This run uses the IHP SG13G2 PDK with a modified .lib file. The gates' delay, capacitance and power values were changed, so the results differ from those of the original IHP SG13G2. The other PDK files (.lef, .gds, wire RC) are unchanged.

==> src/rtl/alu_sweep_controller.sv <==
// ---------------------------------------------------------------------------
// alu_sweep_controller
//
// Sequencer that sits in front of boolean_alu. When start is seen in IDLE it
// latches one operand pair, presents it to the ALU and walks the select code
// through every ALU operation. Each select code is held for HOLD cycles so the
// ALU output can settle. The result is then captured and offered downstream
// on a valid/ready port. A rotate-XOR signature over every accepted result is
// kept so the whole sweep can be verified against a single golden value.
//
// Ports
//   clk, rst_n            rising-edge clock, asynchronous active-low reset
//   start                 begin a sweep (only looked at while idle)
//   op_a, op_b            operand pair, latched when start is accepted
//   alu_in1, alu_in2      registered operands driven to the ALU
//   alu_select            registered select code driven to the ALU
//   alu_out               ALU result coming back
//   res_valid, res_ready  downstream handshake
//   res_data, res_sel     captured ALU result and the select that produced it
//   busy                  high whenever a sweep is in progress
//   done                  one-cycle pulse once the last result is accepted
//   signature             running rotate-XOR signature of accepted results
// ---------------------------------------------------------------------------
module alu_sweep_controller #(
  parameter int DATA_W = 4,
  parameter int RES_W  = DATA_W + 1,
  parameter int SEL_W  = 3,
  parameter int HOLD   = 2
) (
  input  logic              clk,
  input  logic              rst_n,
  input  logic              start,
  input  logic [DATA_W-1:0] op_a,
  input  logic [DATA_W-1:0] op_b,
  output logic [DATA_W-1:0] alu_in1,
  output logic [DATA_W-1:0] alu_in2,
  output logic [SEL_W-1:0]  alu_select,
  input  logic [RES_W-1:0]  alu_out,
  output logic              res_valid,
  input  logic              res_ready,
  output logic [RES_W-1:0]  res_data,
  output logic [SEL_W-1:0]  res_sel,
  output logic              busy,
  output logic              done,
  output logic [RES_W-1:0]  signature
);

  localparam int NUM_OPS = 2 ** SEL_W;
  localparam int CNT_W   = $clog2(HOLD + 1);

  localparam logic [SEL_W-1:0] LAST_SEL  = SEL_W'(NUM_OPS - 1);
  localparam logic [CNT_W-1:0] HOLD_LAST = CNT_W'(HOLD - 1);

  typedef enum logic [1:0] {
    S_IDLE,
    S_DRIVE,
    S_OUT,
    S_DONE
  } state_e;

  state_e            state_q, state_d;
  logic [DATA_W-1:0] alu_in1_q, alu_in1_d;
  logic [DATA_W-1:0] alu_in2_q, alu_in2_d;
  logic [SEL_W-1:0]  alu_select_q, alu_select_d;
  logic [CNT_W-1:0]  hold_cnt_q, hold_cnt_d;
  logic [RES_W-1:0]  res_data_q, res_data_d;
  logic [SEL_W-1:0]  res_sel_q, res_sel_d;
  logic [RES_W-1:0]  signature_q, signature_d;

  // State and datapath registers. Everything clears on reset so the outputs
  // read zero as soon as rst_n falls, without waiting for a clock edge.
  always_ff @(posedge clk or negedge rst_n) begin
    if (!rst_n) begin
      state_q      <= S_IDLE;
      alu_in1_q    <= '0;
      alu_in2_q    <= '0;
      alu_select_q <= '0;
      hold_cnt_q   <= '0;
      res_data_q   <= '0;
      res_sel_q    <= '0;
      signature_q  <= '0;
    end else begin
      state_q      <= state_d;
      alu_in1_q    <= alu_in1_d;
      alu_in2_q    <= alu_in2_d;
      alu_select_q <= alu_select_d;
      hold_cnt_q   <= hold_cnt_d;
      res_data_q   <= res_data_d;
      res_sel_q    <= res_sel_d;
      signature_q  <= signature_d;
    end
  end

  // Next-state and datapath update. Registers hold by default, which keeps
  // the operands, select and captured result stable while downstream stalls
  // and keeps the operands and signature visible in IDLE after a sweep.
  always_comb begin
    state_d      = state_q;
    alu_in1_d    = alu_in1_q;
    alu_in2_d    = alu_in2_q;
    alu_select_d = alu_select_q;
    hold_cnt_d   = hold_cnt_q;
    res_data_d   = res_data_q;
    res_sel_d    = res_sel_q;
    signature_d  = signature_q;

    case (state_q)
      S_IDLE: begin
        if (start) begin
          alu_in1_d    = op_a;
          alu_in2_d    = op_b;
          alu_select_d = '0;
          hold_cnt_d   = '0;
          signature_d  = '0;
          state_d      = S_DRIVE;
        end
      end

      S_DRIVE: begin
        hold_cnt_d = hold_cnt_q + CNT_W'(1);
        // Sample only on the last cycle of the settle window so transient
        // ALU output right after a select change is never captured.
        if (hold_cnt_q == HOLD_LAST) begin
          res_data_d = alu_out;
          res_sel_d  = alu_select_q;
          state_d    = S_OUT;
        end
      end

      S_OUT: begin
        // res_ready only matters here; elsewhere res_valid is low.
        if (res_ready) begin
          signature_d = {signature_q[RES_W-2:0], signature_q[RES_W-1]} ^ res_data_q;
          if (alu_select_q == LAST_SEL) begin
            state_d = S_DONE;
          end else begin
            alu_select_d = alu_select_q + SEL_W'(1);
            hold_cnt_d   = '0;
            state_d      = S_DRIVE;
          end
        end
      end

      S_DONE: begin
        state_d = S_IDLE;
      end

      default: begin
        state_d = S_IDLE;
      end
    endcase
  end

  // Moore status outputs decoded from the current state.
  always_comb begin
    res_valid = 1'b0;
    busy      = 1'b1;
    done      = 1'b0;
    case (state_q)
      S_IDLE:  busy      = 1'b0;
      S_DRIVE: res_valid = 1'b0;
      S_OUT:   res_valid = 1'b1;
      S_DONE:  done      = 1'b1;
      default: busy      = 1'b0;
    endcase
  end

  assign alu_in1    = alu_in1_q;
  assign alu_in2    = alu_in2_q;
  assign alu_select = alu_select_q;
  assign res_data   = res_data_q;
  assign res_sel    = res_sel_q;
  assign signature  = signature_q;

endmodule

==> config.mk <==
export PLATFORM = ihp-sg13g2
export DESIGN_NAME = alu_sweep_controller
export DESIGN_NICKNAME = d
export VERILOG_FILES = /design/src/rtl/alu_sweep_controller.sv
export SDC_FILE = /design/constraint.sdc
export NUM_CORES = 1
export LEC_CHECK = 0
export BUFFER_PORTS_ARGS = -buffer_cell sg13g2_buf_4
export CAP_MARGIN = 20
export CORE_MARGIN = 25
export CORE_UTILIZATION = 46
export DETAILED_ROUTE_END_ITERATION = 16
export GPL_TIMING_DRIVEN = 0
export LIB_FILES = /design/modified/sg13g2_stdcell_typ_1p20V_25C.lib
export PLACE_DENSITY = 0.77
export SYNTH_ARGS = -nofsm -noshare
export SYNTH_HDL_FRONTEND = slang
export SYNTH_SLANG_ARGS = --single-unit
==> constraint.sdc <==
create_clock -name clk -period 1.17 [get_ports clk]
set_input_delay 0.117 -clock clk [delete_from_list [all_inputs] [get_ports clk]]
set_output_delay 0.117 -clock clk [all_outputs]
set_load 0.02 [all_outputs]
==> ihp-sg13g2_excerpts/config.mk <==
# Excerpt of ihp-sg13g2/config.mk
# The design's config.mk overrides what is set with ?=.
export DONT_USE_CELLS += \
sg13g2_lgcp_1 \
sg13g2_sighold \
sg13g2_slgcp_1 \
sg13g2_dfrbp_2
export CORE_MARGIN ?= 17.5
export PLACE_DENSITY ?= 0.65
export MIN_ROUTING_LAYER    ?= Metal2
export MAX_ROUTING_LAYER    ?= Metal5
==> ihp-sg13g2_excerpts/tech.lef <==
# Excerpt of ihp-sg13g2/lef/sg13g2_tech.lef
LAYER Metal2
  TYPE ROUTING ;
  DIRECTION VERTICAL ;
  PITCH 0.48 ;
  WIDTH 0.20 ;
END Metal2
LAYER Metal3
  TYPE ROUTING ;
  DIRECTION HORIZONTAL ;
  PITCH 0.42 ;
  WIDTH 0.20 ;
END Metal3
LAYER Metal4
  TYPE ROUTING ;
  DIRECTION VERTICAL ;
  PITCH 0.48 ;
  WIDTH 0.20 ;
END Metal4
LAYER Metal5
  TYPE ROUTING ;
  DIRECTION HORIZONTAL ;
  PITCH 0.42 ;
  WIDTH 0.20 ;
END Metal5
# Excerpt of ihp-sg13g2/lef/sg13g2_stdcell.lef
SITE CoreSite
  CLASS CORE ;
  SIZE 0.48 BY 3.78 ;
END CoreSite
==> ihp-sg13g2_excerpts/setRC.tcl <==
# Excerpt of ihp-sg13g2/setRC.tcl
# Resistance in kohm and capacitance in pF, per um of wire. Final timing uses extracted values instead.
set_layer_rc -layer Metal2 -resistance 2.53519E-03 -capacitance 1.69121E-04
set_layer_rc -layer Metal3 -resistance 1.54329E-03 -capacitance 1.82832E-04
set_layer_rc -layer Metal4 -resistance 6.31424E-04 -capacitance 1.66454E-04
set_layer_rc -layer Metal5 -resistance 6.84051E-04 -capacitance 8.57431E-05
set_wire_rc -signal -resistance 2.07259E-03 -capacitance 1.73072E-04
set_wire_rc -clock -resistance 2.48603E-03 -capacitance 1.44812E-04
==> ihp-sg13g2_excerpts/modified/cells.lib <==
/* modified .lib: these are not the original PDK's values */
/* Excerpt of the modified library that the flow read. Cells: for some kinds of gate, the type with
   the most instances after synthesis of run 1. Some cells of the worst setup path after synthesis
   of run 1 are included. Some of that path's arcs have their delay table, with only the index
   points near the path's slews and loads. Where several tables fit an arc's edges, the slowest sets
   its delay; tables that set no delay on this path are left out. The other tables are samples, cut
   to their first index points. Other cells, attributes and tables are omitted. */
/* /design/modified/sg13g2_stdcell_typ_1p20V_25C.lib (modified) */
library (sg13g2_stdcell_typ_1p20V_25C) {
  delay_model : table_lookup;
  capacitive_load_unit (1,pf);
  leakage_power_unit : "1pW";
  time_unit : "1ns";
  voltage_unit : "1V";
  nom_voltage : 1.2;
  power_lut_template (POWER_7x7ds1) {
    variable_1 : input_transition_time;
    variable_2 : total_output_net_capacitance;
  }
  lu_table_template (TIMING_DELAY_7x7ds1) {
    variable_1 : input_net_transition;
    variable_2 : total_output_net_capacitance;
  }
  power_lut_template (passive_POWER_7x1ds1) {
    variable_1 : input_transition_time;
  }
  cell (sg13g2_a21o_1) {
    area : 12.7008;
    cell_leakage_power : 102.892;
    pin (X) {
      direction : "output";
      function : "((A1*A2)+B1)";
      timing () {
        related_pin : "A1";
        timing_sense : positive_unate;
        timing_type : combinational;
        cell_rise (TIMING_DELAY_7x7ds1) {
          index_1 ("0.0186, 0.0966, 0.174");
          index_2 ("0.001, 0.0234, 0.039");
          values ( \
            "0.10823, 0.202956, 0.261934", \
            "0.156302, 0.251195, 0.310144", \
            "0.19037, 0.286768, 0.345763" \
          );
        }
      }
      internal_power () {
        related_pin : "B1";
        rise_power (POWER_7x7ds1) {
          index_1 ("0.0186, 0.0966");
          index_2 ("0.001, 0.0234");
          values ( \
            "0.00669391, 0.00713961", \
            "0.00631258, 0.00669085" \
          );
        }
      }
    }
    pin (A1) {
      direction : "input";
      capacitance : 0.00206536;
      rise_capacitance : 0.00205958;
      fall_capacitance : 0.00207114;
    }
    pin (A2) {
      direction : "input";
      capacitance : 0.00213358;
      rise_capacitance : 0.00216706;
      fall_capacitance : 0.00210009;
    }
    pin (B1) {
      direction : "input";
      capacitance : 0.00200004;
      rise_capacitance : 0.00204893;
      fall_capacitance : 0.00195116;
    }
  }
  cell (sg13g2_and2_1) {
    area : 9.072;
    cell_leakage_power : 75.6855;
    pin (X) {
      direction : "output";
      function : "(A*B)";
      timing () {
        related_pin : "A";
        timing_sense : positive_unate;
        timing_type : combinational;
        cell_rise (TIMING_DELAY_7x7ds1) {
          index_1 ("0.0186, 0.0966");
          index_2 ("0.001, 0.0234, 0.039");
          values ( \
            "0.0974573, 0.198571, 0.262814", \
            "0.144776, 0.24732, 0.311452" \
          );
        }
      }
    }
    pin (A) {
      direction : "input";
      capacitance : 0.00231373;
      rise_capacitance : 0.00231538;
      fall_capacitance : 0.00231207;
    }
    pin (B) {
      direction : "input";
      capacitance : 0.00230787;
      rise_capacitance : 0.00235644;
      fall_capacitance : 0.00225929;
    }
  }
  cell (sg13g2_buf_2) {
    area : 9.072;
    pin (X) {
      direction : "output";
      function : "A";
      timing () {
        related_pin : "A";
        timing_sense : positive_unate;
        timing_type : combinational;
        cell_rise (TIMING_DELAY_7x7ds1) {
          index_1 ("0.0186, 0.0966");
          index_2 ("0.001, 0.0468, 0.078");
          values ( \
            "0.0594324, 0.133774, 0.180165", \
            "0.0991189, 0.174606, 0.220946" \
          );
        }
      }
    }
    pin (A) {
      direction : "input";
      capacitance : 0.0017549;
      rise_capacitance : 0.00178421;
      fall_capacitance : 0.0017256;
    }
  }
  cell (sg13g2_buf_8) {
    area : 23.5872;
    cell_leakage_power : 422.541;
    pin (X) {
      direction : "output";
      function : "A";
    }
    pin (A) {
      direction : "input";
      capacitance : 0.00573907;
      rise_capacitance : 0.00583493;
      fall_capacitance : 0.00564322;
    }
  }
  cell (sg13g2_dfrbpq_1) {
    area : 48.9888;
    cell_leakage_power : 423.728;
    pin (Q) {
      direction : "output";
      function : "IQ";
      timing () {
        related_pin : "CLK";
        timing_sense : non_unate;
        timing_type : rising_edge;
        cell_rise (TIMING_DELAY_7x7ds1) {
          index_1 ("0.0186, 0.0966, 0.174");
          index_2 ("0.001, 0.0234, 0.039");
          values ( \
            "0.243847, 0.345627, 0.4132", \
            "0.302457, 0.405135, 0.472889", \
            "0.342501, 0.44499, 0.512727" \
          );
        }
      }
    }
    pin (CLK) {
      direction : "input";
      capacitance : 0.00229883;
      rise_capacitance : 0.00246456;
      fall_capacitance : 0.00210549;
      internal_power () {
        rise_power (passive_POWER_7x1ds1) {
          index_1 ("0.0186, 0.0966");
          values ( \
            "0.00983165, 0.00948784" \
          );
        }
      }
    }
    pin (D) {
      direction : "input";
      capacitance : 0.00117828;
      rise_capacitance : 0.00116991;
      fall_capacitance : 0.00118667;
    }
    pin (RESET_B) {
      direction : "input";
      capacitance : 0.00422193;
      rise_capacitance : 0.00423017;
      fall_capacitance : 0.00421506;
    }
    ff (IQ,IQN) {
      clear : "RESET_B'";
      clocked_on : "CLK";
      next_state : "D";
    }
  }
  cell (sg13g2_inv_2) {
    area : 7.2576;
    cell_leakage_power : 62.978;
    pin (Y) {
      direction : "output";
      function : "!(A)";
      timing () {
        related_pin : "A";
        timing_sense : negative_unate;
        timing_type : combinational;
        cell_rise (TIMING_DELAY_7x7ds1) {
          index_1 ("0.0186, 0.0966");
          index_2 ("0.001, 0.0468");
          values ( \
            "0.0286109, 0.134883", \
            "0.0538616, 0.202746" \
          );
        }
      }
    }
    pin (A) {
      direction : "input";
      capacitance : 0.00419941;
      rise_capacitance : 0.00427454;
      fall_capacitance : 0.00412428;
    }
  }
  cell (sg13g2_mux2_1) {
    area : 18.144;
    cell_leakage_power : 167.511;
    pin (X) {
      direction : "output";
      function : "(!S*A0)+(S*A1)";
      timing () {
        related_pin : "S";
        timing_sense : negative_unate;
        timing_type : combinational;
        when : "(A0 * !A1)";
        cell_fall (TIMING_DELAY_7x7ds1) {
          index_1 ("0.0186, 0.0966, 0.174");
          index_2 ("0.001, 0.0234");
          values ( \
            "0.187119, 0.276323", \
            "0.232189, 0.321296", \
            "0.260909, 0.349857" \
          );
        }
      }
      internal_power () {
        related_pin : "S";
        rise_power (POWER_7x7ds1) {
          index_1 ("0.0186, 0.0966");
          index_2 ("0.001, 0.0234");
          values ( \
            "0.0109829, 0.0114434", \
            "0.0108724, 0.0113095" \
          );
        }
      }
    }
    pin (A0) {
      direction : "input";
      capacitance : 0.00219663;
      rise_capacitance : 0.00223018;
      fall_capacitance : 0.00216308;
    }
    pin (A1) {
      direction : "input";
      capacitance : 0.00227884;
      rise_capacitance : 0.00231225;
      fall_capacitance : 0.00224543;
    }
    pin (S) {
      direction : "input";
      capacitance : 0.00398974;
      rise_capacitance : 0.00402631;
      fall_capacitance : 0.00395318;
    }
  }
  cell (sg13g2_nand2_1) {
    area : 7.2576;
    cell_leakage_power : 48.7474;
    pin (Y) {
      direction : "output";
      function : "!(A*B)";
      timing () {
        related_pin : "A";
        timing_sense : negative_unate;
        timing_type : combinational;
        cell_rise (TIMING_DELAY_7x7ds1) {
          index_1 ("0.0186, 0.0966, 0.174");
          index_2 ("0.001, 0.0234");
          values ( \
            "0.0231724, 0.0885975", \
            "0.0445797, 0.132103", \
            "0.0552629, 0.166574" \
          );
        }
      }
    }
    pin (A) {
      direction : "input";
      capacitance : 0.00279935;
      rise_capacitance : 0.00283981;
      fall_capacitance : 0.00275889;
    }
    pin (B) {
      direction : "input";
      capacitance : 0.00288878;
      rise_capacitance : 0.00300315;
      fall_capacitance : 0.00277439;
    }
  }
  cell (sg13g2_nor2b_1) {
    area : 9.072;
    pin (Y) {
      direction : "output";
      function : "!(A+!B_N)";
      timing () {
        related_pin : "B_N";
        timing_sense : positive_unate;
        timing_type : combinational;
        cell_rise (TIMING_DELAY_7x7ds1) {
          index_1 ("0.0186, 0.0966");
          index_2 ("0.001, 0.0234");
          values ( \
            "0.102804, 0.290575", \
            "0.150763, 0.338889" \
          );
        }
      }
    }
    pin (A) {
      direction : "input";
      capacitance : 0.00233878;
      rise_capacitance : 0.0023979;
      fall_capacitance : 0.00227966;
    }
    pin (B_N) {
      direction : "input";
      capacitance : 0.00181274;
      rise_capacitance : 0.0018369;
      fall_capacitance : 0.00178859;
    }
  }
  cell (sg13g2_nor3_2) {
    area : 16.3296;
    cell_leakage_power : 103.998;
    pin (Y) {
      direction : "output";
      function : "!(A+B+C)";
    }
    pin (A) {
      direction : "input";
      capacitance : 0.00460775;
      rise_capacitance : 0.00455513;
      fall_capacitance : 0.00466038;
    }
    pin (B) {
      direction : "input";
      capacitance : 0.00460144;
      rise_capacitance : 0.00460012;
      fall_capacitance : 0.00460275;
    }
    pin (C) {
      direction : "input";
      capacitance : 0.00445748;
      rise_capacitance : 0.00459452;
      fall_capacitance : 0.00432043;
    }
  }
  cell (sg13g2_o21ai_1) {
    area : 9.072;
    cell_leakage_power : 75.984;
    pin (Y) {
      direction : "output";
      function : "!((A1+A2)*B1)";
      timing () {
        related_pin : "A1";
        timing_sense : negative_unate;
        timing_type : combinational;
        cell_rise (TIMING_DELAY_7x7ds1) {
          index_1 ("0.0186, 0.0966, 0.174");
          index_2 ("0.001, 0.0234, 0.039");
          values ( \
            "0.0655047, 0.219154, 0.324364", \
            "0.0934413, 0.250911, 0.356399", \
            "0.111606, 0.27809, 0.383963" \
          );
        }
      }
    }
    pin (A1) {
      direction : "input";
      capacitance : 0.00232637;
      rise_capacitance : 0.00239028;
      fall_capacitance : 0.00226245;
    }
    pin (A2) {
      direction : "input";
      capacitance : 0.00230501;
      rise_capacitance : 0.002434;
      fall_capacitance : 0.00217603;
    }
    pin (B1) {
      direction : "input";
      capacitance : 0.00221464;
      rise_capacitance : 0.00227674;
      fall_capacitance : 0.00215255;
    }
  }
  cell (sg13g2_or2_2) {
    area : 10.8864;
    cell_leakage_power : 90.7843;
    pin (X) {
      direction : "output";
      function : "(A+B)";
      timing () {
        related_pin : "A";
        timing_sense : positive_unate;
        timing_type : combinational;
        cell_rise (TIMING_DELAY_7x7ds1) {
          index_1 ("0.0186, 0.0966");
          index_2 ("0.001, 0.0468");
          values ( \
            "0.0605854, 0.12575", \
            "0.098391, 0.164255" \
          );
        }
      }
    }
    pin (A) {
      direction : "input";
      capacitance : 0.00203855;
      rise_capacitance : 0.00202883;
      fall_capacitance : 0.00204829;
    }
    pin (B) {
      direction : "input";
      capacitance : 0.00189541;
      rise_capacitance : 0.0019389;
      fall_capacitance : 0.00185191;
    }
  }
  cell (sg13g2_xnor2_1) {
    area : 14.5152;
    cell_leakage_power : 138.285;
    pin (Y) {
      direction : "output";
      function : "!(A^B)";
      timing () {
        related_pin : "A";
        timing_sense : non_unate;
        timing_type : combinational;
        cell_rise (TIMING_DELAY_7x7ds1) {
          index_1 ("0.0186, 0.0966");
          index_2 ("0.001, 0.0234");
          values ( \
            "0.0467806, 0.160317", \
            "0.0704665, 0.187981" \
          );
        }
      }
    }
    pin (A) {
      direction : "input";
      capacitance : 0.00382282;
      rise_capacitance : 0.00384539;
      fall_capacitance : 0.00380025;
    }
    pin (B) {
      direction : "input";
      capacitance : 0.00346005;
      rise_capacitance : 0.00347453;
      fall_capacitance : 0.00344557;
    }
  }
}
# results with the modified .lib
Yosys cells after proc, flatten, opt, wreduce, memory -nomap -nowiden
Cells that the tools add are included.

Add/sub/neg operators: 2. Equal/unequal tests: 9. Multiplexer cells: 19. Bitwise operators: 1. Reductions and logical operators: 9.

Operators by type and width (count): two-way mux 2 bit (7); two-way mux 5 bit (2); one-hot mux 5 bit (2 select lines) (1); two-way mux 3 bit (3); != test 2 bit, second input constant (4); one-hot mux 2 bit (4 select lines) (1); AND reduction 4 bit (2); one-hot mux 2 bit (3 select lines) (1); one-hot mux 3 bit (2 select lines) (1); AND reduction 3 bit (2); bitwise XOR 5 bit (1); equality test 2 x 1 -> 1 bit, second input constant (2); equality test 2 bit, second input constant (2); AND reduction 2 bit (2); adder 3 x 1 -> 3 bit, second input constant (1); equality test 3 bit, second input constant (1); two-way mux 1 bit (3); nonzero test 3 bit (1); adder 2 x 1 -> 2 bit, second input constant (1); logical NOT 2 bit (1); nonzero test 2 bit (1).

Bits in registers: 28. Word-level logic and storage cells: 48.

Depth between registers and ports, before layout
Gate-level depths: netlist of run 1.

Word-level depth: 4. Depth in mapped cells: 6. Depth with buffers taken out: 4.

Worst setup path after synthesis of run 1
OpenSTA, ideal clock, no wires.

Path type: register to register. Start point: reg hold_cnt_q[0]. End point: reg res_sel_q[1], in the netlist res_sel[1]. Data arrival time: 0.949 ns. Path slack: 0.021 ns. Cell stages (with the launch flop): 5. Path through: dfrbpq_1 > nor2b_1 > nor2b_1 > buf_2 > mux2_1.

Word-level cells in the longest chain between the ends: 2.

RTL lines: start, declared (RTL line 65) `logic [CNT_W-1:0] hold_cnt_q, hold_cnt_d;`; start signal, assigned (RTL line 87) `hold_cnt_q <= hold_cnt_d;`; equality test 2 x 1 -> 1 bit (RTL line 123) `if (hold_cnt_q == HOLD_LAST) begin`; AND reduction 2 bit (no line); end signal, assigned (RTL line 89) `res_sel_q <= res_sel_d;`; end, declared (RTL line 67) `logic [SEL_W-1:0] res_sel_q, res_sel_d;`.

No other way between the ends. A chain may end at the register's enable or synchronous reset.

Worst setup path after layout of run 1
Start point: reg state_q[1]. End point: reg signature_q[0], in the netlist signature[0].

Word-level cells in the longest chain between the ends: 3.

RTL lines: start, declared (RTL line 61) `state_e state_q, state_d;`; start signal, assigned (RTL line 83) `state_q <= state_d;`; equality test 2 bit or logical NOT 2 bit (tied branches) (RTL line 107) `case (state_q)`; != test 2 bit (no line) or nonzero test 2 bit (tied branches); AND reduction 3 bit (no line); end signal, assigned (RTL line 90) `signature_q <= signature_d;`; end, declared (RTL line 68) `logic [RES_W-1:0] signature_q, signature_d;`.

Several ways; a longest one is shown, not always the timed one.

The excerpt's cells in the synthesized netlist of run 1
Cells by type: dfrbpq_1 (count 28, area 1371.7 µm²); mux2_1 (count 16, area 290.3 µm²); a21o_1 (count 7, area 88.9 µm²); xnor2_1 (count 6, area 87.1 µm²); nand2_1 (count 5, area 36.3 µm²); nor3_2 (count 4, area 65.3 µm²); o21ai_1 (count 4, area 36.3 µm²); buf_8 (count 2, area 47.2 µm²); buf_2 (count 2, area 18.1 µm²); nor2b_1 (count 2, area 18.1 µm²); inv_2 (count 2, area 14.5 µm²); or2_2 (count 1, area 10.9 µm²); and2_1 (count 1, area 9.1 µm²); types not in the excerpt (13) (count 23, area 223.2 µm²); all cells (count 103, area 2317.0 µm²).

Slew, load and delay along the worst setup path after synthesis of run 1
OpenSTA, ideal clock, no wires.

Path type: register to register. Launch clock arrival: 0.0000 ns.

Arcs: dfrbpq_1 (arc CLK->Q, edges rise->rise, slew at the input 0.0000 ns, load capacitance 0.0099 pF, cell delay 0.2704 ns); nor2b_1 (arc B_N->Y, edges rise->rise, slew at the input 0.0802 ns, load capacitance 0.0043 pF, cell delay 0.1682 ns); nor2b_1 (arc B_N->Y, edges rise->rise, slew at the input 0.0875 ns, load capacitance 0.0018 pF, cell delay 0.1518 ns); buf_2 (arc A->X, edges rise->rise, slew at the input 0.0562 ns, load capacitance 0.0342 pF, cell delay 0.1329 ns); mux2_1 (arc S->X, edges rise->fall, slew at the input 0.0851 ns, load capacitance 0.0012 pF, cell delay 0.2263 ns).

Data arrival time: 0.9495 ns. Data required time: 0.9706 ns. Path slack: 0.0211 ns.

# results with the modified .lib
==> reports/metrics.yaml, run 1 <==
power:
  p_per_area_nw_per_um2: 1220
  vdd_drop_max_uv: 11800
  leakage_nw: 92.4
floorplan:
  coreArea_sq_um: 4770
  floorplan.initialDensity_pct: 48.6
  tap_cells: 0
  fp-row-count: 18
  dieArea_sq_um: 14600
  die_w_um: 121
  ios: 44
  die_h_um: 121
worst_setup_path:
  cp.required_ps: 1190
  start_kind: "flop"
  critPathMaxFanout: 8
  crit_path_end_kind: "flop"
  crit_type: "flop to flop"
  arrival_ps: 1250
place:
  place_area_sq_um: 3010
  gp_congestion: 0.531
  pre_cts_ws_ps: -330
  post-place-cells: 155
  portBuffers: 43
  dpl.hpwl_um: 3890
layout:
  fillCellCount: 212
  final_cells: 170
  syn_to_final_growth_pct: 42.1
  finalInstanceArea_sq_um: 3290
  final-seq-area_sq_um: 1370
  diodes: 0
  final_nets: 189
  drive_above_1_share_pct: 45.9
  multi_input_area_sq_um: 858
sta:
  drv_slew: 0
  grt_setup_unrepaired: "true"
  setup_ws_ps: -63.7
  fmax_ghz: 0.811
  hold_viol_final: 0
  finalCritPeriodShare_pct: 105
  setup_viol: 17
  slew_headroom_pct: 90.5
  setup_tns_ps: -603
  period_minus_slack_ps: 1230
  clock_skew_ps: 6.20
  drv_fanout: 0
  tightest_slew_ps: 239
  fin_hold_ws_ps: 166
synth:
  synth_top_area_share_pct: 59.2
  seq_area_frac_synth_pct: 59.2
  synth-seq-cells: 28
  syn_area_sq_um: 2320
  yosys.cell_types.count: 26
  yosysMostFrequentCell: "dfrbpq_1"
  synth_flop_cell: "dfrbpq_1"
  yosysTopAreaCell: "dfrbpq_1"
  synthTopCellsByCount: "dfrbpq_1, mux2_1, a21o_1, xnor2_1, nand2_1"
  avgSynthCellArea_sq_um: 22.5
  synthTopCellsByArea: "dfrbpq_1, mux2_1, a21o_1"
  syn_inst: 103
  yosys_warnings: 1
  synth_fp_nets: 120
routing:
  vias_per_cell: 5.76
  drc: 0
  vias: 980
  drtAntennaViolNets: 0
  routed_wl_um: 4910
  drt_first_pass_iters: 4
  detail_route.wl_per_cell_um: 28.9
  initialDrtViolationCount: 98
global_routing:
  grt_max_degree: 9
  grt_pass1_wl_um: 7670
  antenna_found_initial: 0
  grt_pass1_vias: 1073
  grtUsageTotal_pct: 4.99
  overflow: 0
hold_path:
  holdCritPathClass: "input pin to flop"
cts:
  clk_pin_slew_ps: 50
  cts-root-buf: "buf_4"
  tritoncts: "built"
  worstSkewPairLatency_ps: 200
  h-tree-depth: 2
  cts_made_buffers: 5
  clockBufferDepth: 2
  cts.sinks: 28
  holdBufCountCts: 0
run_status:
  outcome: "finished with violations"
  violations: "negative setup slack"
job:
  drv_cap: 0
-- final timing paths --
kind	slack (ps)	cells after the start	endpoint	start
worst max register to register	-60	7	signature[0]	state_q[1]
max in group asynchronous	370	4	alu_select[2]	rst_n
min in group asynchronous	260	2	signature[1]	rst_n
worst min register to register	480	1	alu_in2[3]	alu_in2[3]
worst min-delay path	170	2	alu_in2[3]	op_b[3]
worst max-delay path	-60	7	signature[0]	state_q[1]
-- cell type report --
class / count / area share (%)
sequential: 28 / 41.7
timing repair buffer: 63 / 26.5
multi-input combinational: 65 / 26.1
buffer: 5 / 2.43
clock buffer: 5 / 2.21
inverter: 4 / 1.05
-- layer usage --
| metal | GRT usage [%] | routed length [um] |
|---|---|---|
| Metal5 | 0 | 0 |
| Metal2 | 12.5 | 2640 |
| Metal4 | 0 | 61 |
| Metal3 | 8.01 | 2210 |
-- placed cells by master, fill, tap and decap left out, drive strengths merged --
cell    Yosys  final
buf         6     73
dfrbpq     28     28
mux2       17     17
a21o        7      7
xnor2       6      6
nor3        6      6
nand2       6      6
nand2b      5      5
o21ai       4      4
inv         4      4
nand3       3      3
nand4       2      2
a21oi       2      2
nor2b       2      2
nor2        2      2
or2         2      2
and2        1      1
-- registers in the layout, indices dropped and copies added, names as in the netlist --
| signal | count |
|---|---|
| alu_in1 | 4 |
| alu_in2 | 4 |
| alu_select | 3 |
| hold_cnt_q | 2 |
| res_data | 5 |
| res_sel | 3 |
| signature | 5 |
| state_q | 2 |
-- where the power goes --
part	total, mW	switching [mW]	internal (mW)
Clock	0.401	0.165	0.236
Combinational	1.86	0.629	1.23
Sequential	1.75	0.140	1.61
-- what timing repair did --
| item | in CTS | in global routing |
|---|---|---|
| endpoints found under the setup margin | 25 | 26 |
| setup buffers | 7 | 4 |
| pin swaps | 4 | 4 |
| gates cloned | 0 | 0 |
| resized for setup | 18 | 10 |
-- kinds of logic after synthesis --
| logic type | count (synthesis) | share of synthesized area (%) |
|---|---|---|
| DFF | 28 | 59.2 |
| buffers and inverters | 10 | 4.86 |
| muxes | 17 | 13.4 |
| and+or+nand+nor | 29 | 12.6 |
| AOI/OAI and AO/OA | 13 | 6.19 |
| xor gates and xnor gates | 6 | 3.76 |
-- per-stage QoR --
| stage | util [%] | power (mW) |
|---|---|---|
| 2_1_floorplan | - | 2.59 |
| 3_3_place_gp | 61.7 | 3.31 |
| 3_5_place_dp | 63.1 | 3.39 |
| 4_1_cts | 67.7 | 3.97 |
| 5_1_grt | 69.0 | 4.22 |
| 6_report | 69.0 | 4.02 |
-- critical path, stage by stage (launching register included) --
cell and delay, ps:
dfrbpq_1 310, buf_8 100, mux2_2 240, nand2_2 50, buf_8 80, buf_16 70
buf_1 70, a21o_1 130
Note: power is estimated with default switching activity, not from simulation.
==> inputs of run 2 (changes only) <==
--- a/config.mk
+++ b/config.mk
@@ -6,13 +6,11 @@
 export NUM_CORES = 1
 export LEC_CHECK = 0
 export BUFFER_PORTS_ARGS = -buffer_cell sg13g2_buf_4
-export CAP_MARGIN = 20
 export CORE_MARGIN = 25
-export CORE_UTILIZATION = 46
+export CORE_UTILIZATION = 30
 export DETAILED_ROUTE_END_ITERATION = 16
 export GPL_TIMING_DRIVEN = 0
 export LIB_FILES = /design/modified/sg13g2_stdcell_typ_1p20V_25C.lib
-export PLACE_DENSITY = 0.77
 export SYNTH_ARGS = -nofsm -noshare
 export SYNTH_HDL_FRONTEND = slang
 export SYNTH_SLANG_ARGS = --single-unit
# results with the modified .lib
==> reports/metrics.yaml, run 2 (synthesized netlist as in run 1, its figures left out) <==
routing:
  drt_first_pass_iters: 4
  drtAntennaViolNets: 0
  drc: 0
  routed_wl_um: 5360
  vias: 970
  initialDrtViolationCount: 24
  detail_route.wl_per_cell_um: 30.6
  vias_per_cell: 5.54
power:
  clkPwrFrac_pct: 9.5
  p_comb_share_pct: 49.1
  p_sw_share_pct: 23.2
  p_per_area_nw_per_um2: 1250
  p_seq_share_pct: 41.4
  p_sw_uw: 983
  leakage_nw: 209
  vdd_drop_max_uv: 8940
  internal_power_mw: 3.25
layout:
  final_cells: 175
  layout_common_cells: "buf_4, dfrbpq_1, mux2_1, buf_1, buf_8"
  syn_to_final_growth_pct: 46.7
  final_nets: 194
  drive_above_1_share_pct: 48.6
  final_common_cell: "buf_4"
  diodes: 0
  fillCellCount: 428
worst_setup_path:
  critPathMaxFanout: 8
  crit_type: "flop to flop"
  r2r-start: "state_q[1]"
  arrival_ps: 1290
  crit_path_end_kind: "flop"
  start_kind: "flop"
  startpoint: "state_q[1]"
  cp.required_ps: 1180
global_routing:
  grtUsageTotal_pct: 3.92
  grt_pass1_vias: 1111
  antenna_found_initial: 0
  grt_pass1_wl_um: 8170
  overflow: 0
  grt_max_degree: 9
run_status:
  violations: "negative setup slack"
  outcome: "finished with violations"
floorplan:
  ios: 44
  floorplan.initialDensity_pct: 31.9
  tap_cells: 0
  dieArea_sq_um: 19000
  die_w_um: 138
  die_h_um: 138
  fp-row-count: 22
  coreArea_sq_um: 7260
sta:
  fin_hold_ws_ps: 162
  setup_ws_ps: -109
  clock_skew_ps: 3.85
  drv_fanout: 0
  tightest_slew_ps: 219
  slew_headroom_pct: 91.3
  drv_slew: 0
  grt_setup_unrepaired: "true"
  fmax_ghz: 0.782
  period_minus_slack_ps: 1280
  finalCritPeriodShare_pct: 109
  setup_viol: 17
  hold_viol_final: 0
cts:
  holdBufCountCts: 0
  cts-root-buf: "buf_4"
  clockBufferDepth: 2
  h-tree-depth: 2
  worstSkewPairLatency_ps: 200
  cts_made_buffers: 5
  cts.sinks: 28
  tritoncts: "built"
  clk_pin_slew_ps: 50
hold_path:
  holdCritPathClass: "input pin to flop"
  hold_start: "alu_out[2]"
place:
  pre_cts_ws_ps: -356
  dpl.hpwl_um: 4140
  gp_congestion: 0.544
  post-place-cells: 154
  portBuffers: 43
job:
  drv_cap: 0
run 2: metrics by stage:
stage               setup TNS, ps  total power, mW  utilization (%)  cell area [sq um]
floorplan                       0             2.59                -               2320
global placement             -667             3.32             40.5               2940
detailed placement          -4560             3.41             41.3               3000
CTS                          -464             4.07             45.3               3290
global route                -2150             4.44             46.8               3400
finish                      -1150             4.24             46.8               3400
run 2: metal layers:
| metal | track usage (%) | wire length [um] |
|---|---|---|
| Metal2 | 9.74 | 2950 |
| Metal3 | 6.32 | 2390 |
| Metal4 | 0 | 23 |
| Metal5 | 0 | 0 |
run 2: final timing paths:
kind / end / slack, ps / cells past startpoint
max in group asynchronous: alu_in1[0] / 250 / 4
setup reg to reg: signature[4] / -110 / 7
min in group asynchronous: res_data[2] / 370 / 2
setup / recovery: signature[4] / -110 / 7
hold / removal: res_data[2] / 160 / 2
hold reg to reg: alu_in1[3] / 490 / 1
run 2: timing repair:
action / CTS / global route
setup buffers: 15 / 4
gates resized for setup: 22 / 17
pin swaps: 8 / 7
setup endpoints to repair: 26 / 27
run 2: final cells by class:
class,count,area [sq um],share of cell area (%)
sequential,28,1380,40.5
inverter,4,39.9,1.17
timing repair buffer,68,969,28.5
buffer,5,79.8,2.35
clock buffer,5,72.6,2.14
multi-input combinational,65,862,25.4
run 2: power by group through the flow:
| stage | clock, mW | combinational, mW | sequential [mW] |
|---|---|---|---|
| after CTS | 0.413 | 1.90 | 1.76 |
| after global routing | 0.437 | 2.21 | 1.80 |
| after floorplan | 0 | 0.670 | 1.92 |
| after global placement | 0 | 1.57 | 1.75 |
| after detailed placement | 0 | 1.64 | 1.77 |
| final | 0.402 | 2.08 | 1.75 |
run 2: critical path: stages (launching register included):
cell	delay [ps]
dfrbpq_1	290
buf_8	90
mux2_2	200
nand2_2	90
buf_8	110
buf_16	80
nor3_2	110
a21o_1	140
==> inputs of run 3 (changes only) <==
--- a/config.mk
+++ b/config.mk
@@ -6,6 +6,7 @@
 export NUM_CORES = 1
 export LEC_CHECK = 0
 export BUFFER_PORTS_ARGS = -buffer_cell sg13g2_buf_4
+export CORE_ASPECT_RATIO = 0.7
 export CORE_MARGIN = 25
 export CORE_UTILIZATION = 30
 export DETAILED_ROUTE_END_ITERATION = 16
# results with the modified .lib
==> reports/metrics.yaml, run 3 (synthesized netlist as in run 1, its figures left out) <==
place:
  gp_congestion: 0.490
  dpl.hpwl_um: 3990
  place_area_sq_um: 3010
  portBuffers: 43
layout:
  finalInstanceArea_sq_um: 3320
  final_nets: 192
  layout_common_cells: "buf_4, dfrbpq_1, mux2_1, buf_1"
  drive_above_1_share_pct: 43.9
  diodes: 0
  syn_to_final_growth_pct: 43.4
  final_common_cell: "buf_4"
routing:
  drt_first_pass_iters: 4
  drc: 0
  drtAntennaViolNets: 0
  vias: 975
  initialDrtViolationCount: 27
  detail_route.wl_per_cell_um: 29.6
  routed_wl_um: 5120
  vias_per_cell: 5.64
global_routing:
  overflow: 0
  grt_pass1_vias: 1055
  antenna_found_initial: 0
  grtUsageTotal_pct: 3.68
  grt_pass1_wl_um: 7670
  grt_max_degree: 9
sta:
  fmax_ghz: 0.817
  setup_viol: 16
  hold_viol_final: 0
  fin_hold_ws_ps: 161
  slew_headroom_pct: 91.1
  period_minus_slack_ps: 1220
  tightest_slew_ps: 223
  drv_slew: 0
  drv_fanout: 0
  clock_skew_ps: 4.18
  setup_tns_ps: -589
  finalCritPeriodShare_pct: 105
  grt_setup_unrepaired: "true"
  setup_ws_ps: -54.5
worst_setup_path:
  r2r.worst_path.cells: 7
  critPathMaxFanout: 8
  crit_path_end_kind: "flop"
  r2r-start: "state_q[1]"
  cp_common_cell: "buf_8"
  cp_slowest_cell: "dfrbpq_2"
  rr_endpoint: "alu_select[0]"
  arrival_ps: 1240
  cp.required_ps: 1180
  crit_type: "flop to flop"
  slowest_delay_ps: 290
  start_kind: "flop"
  cp_cell_sequence: "buf_8 -> mux2_2 -> nand2_2 -> buf_8 -> buf_16 -> nor3_2 -> a21o_1"
  reg2reg_slack_ps: -50
run_status:
  outcome: "finished with violations"
  violations: "negative setup slack"
cts:
  clk_pin_slew_ps: 50
  cts_made_buffers: 5
  holdBufCountCts: 0
  worstSkewPairLatency_ps: 200
  cts.sinks: 28
  h-tree-depth: 2
  tritoncts: "built"
  clockBufferDepth: 2
  cts-root-buf: "buf_4"
floorplan:
  coreArea_sq_um: 7480
  ios: 44
  floorplan.initialDensity_pct: 31.0
  die_h_um: 124
  die_w_um: 155
  fp-row-count: 19
  tap_cells: 0
  dieArea_sq_um: 19200
hold_path:
  hold_start: "alu_out[4]"
  hold_depth: 2
  hold_end: "res_data[4]"
  holdCritPathClass: "input pin to flop"
power:
  p_seq_share_pct: 43.2
  p_comb_share_pct: 46.6
  internal_power_mw: 3.12
  vdd_drop_max_uv: 8660
  p_sw_share_pct: 23.1
  clkPwrFrac_pct: 10.2
  p_per_area_nw_per_um2: 1220
  p_sw_uw: 936
  leakage_nw: 222
job:
  drv_cap: 0
run 3: how the worst max path moves through the flow:
stage | endpoint | slack [ps] | startpoint
4_1_cts | alu_select[1] | -20 | state_q[1]
2_1_floorplan | res_sel[1] | 20 | hold_cnt_q[0]
3_3_place_gp | res_sel[0] | -80 | hold_cnt_q[0]
5_1_grt | res_data[2] | -140 | state_q[1]
6_report | alu_select[0] | -50 | state_q[1]
3_5_place_dp | res_sel[1] | -270 | hold_cnt_q[0]
run 3: repair_timing:
| item | 4_1_cts | 5_1_grt |
|---|---|---|
| resized for setup | 17 | 8 |
| setup endpoints to repair | 26 | 27 |
| pin swaps | 2 | 4 |
| setup buffers | 10 | 3 |
run 3: power groups by stage:
stage | sequential [mW] | clock, mW | combinational (mW)
3_5_place_dp | 1.77 | 0 | 1.61
4_1_cts | 1.76 | 0.421 | 1.83
5_1_grt | 1.79 | 0.459 | 2.01
2_1_floorplan | 1.92 | 0 | 0.670
6_report | 1.75 | 0.414 | 1.89
3_3_place_gp | 1.76 | 0 | 1.56
run 3: area by class of cell:
| type | instances | area, sq um |
|---|---|---|
| Buffer | 6 | 87.1 |
| Multi-Input combinational cell | 65 | 851 |
| Fill cell | 453 | 4160 |
| Sequential cell | 28 | 1380 |
| Timing Repair Buffer | 65 | 907 |
| Clock buffer | 5 | 72.6 |
| Inverter | 4 | 29.0 |
run 3: through the flow:
step	setup WS (ps)	power [mW]	instances	util, %
finish	-54.5	4.05	173	44.4
global route	-135	4.26	173	44.4
CTS	-16.9	4.01	170	43.4
detailed placement	-273	3.38	155	40.2
global placement	-76.8	3.32	146	39.3
floorplan	21.1	2.59	103	-
run 3: worst max-delay path: cells and delay by family, from the launching register on:
| family | cells | cell delay (ps) |
|---|---|---|
| AOI/OAI and AO/OA | 1 | 120 |
| buffers and inverters | 3 | 260 |
| DFF | 1 | 290 |
| muxes | 1 | 200 |
| and+or+nand+nor | 2 | 160 |
run 3: routing by layer:
metal	wire [um]	global-route usage (%)	vias up
Metal1	-	-	513
Metal2	3010	9.62	448
Metal3	2050	5.52	14
Metal4	59	0	0
Metal5	0	0	-
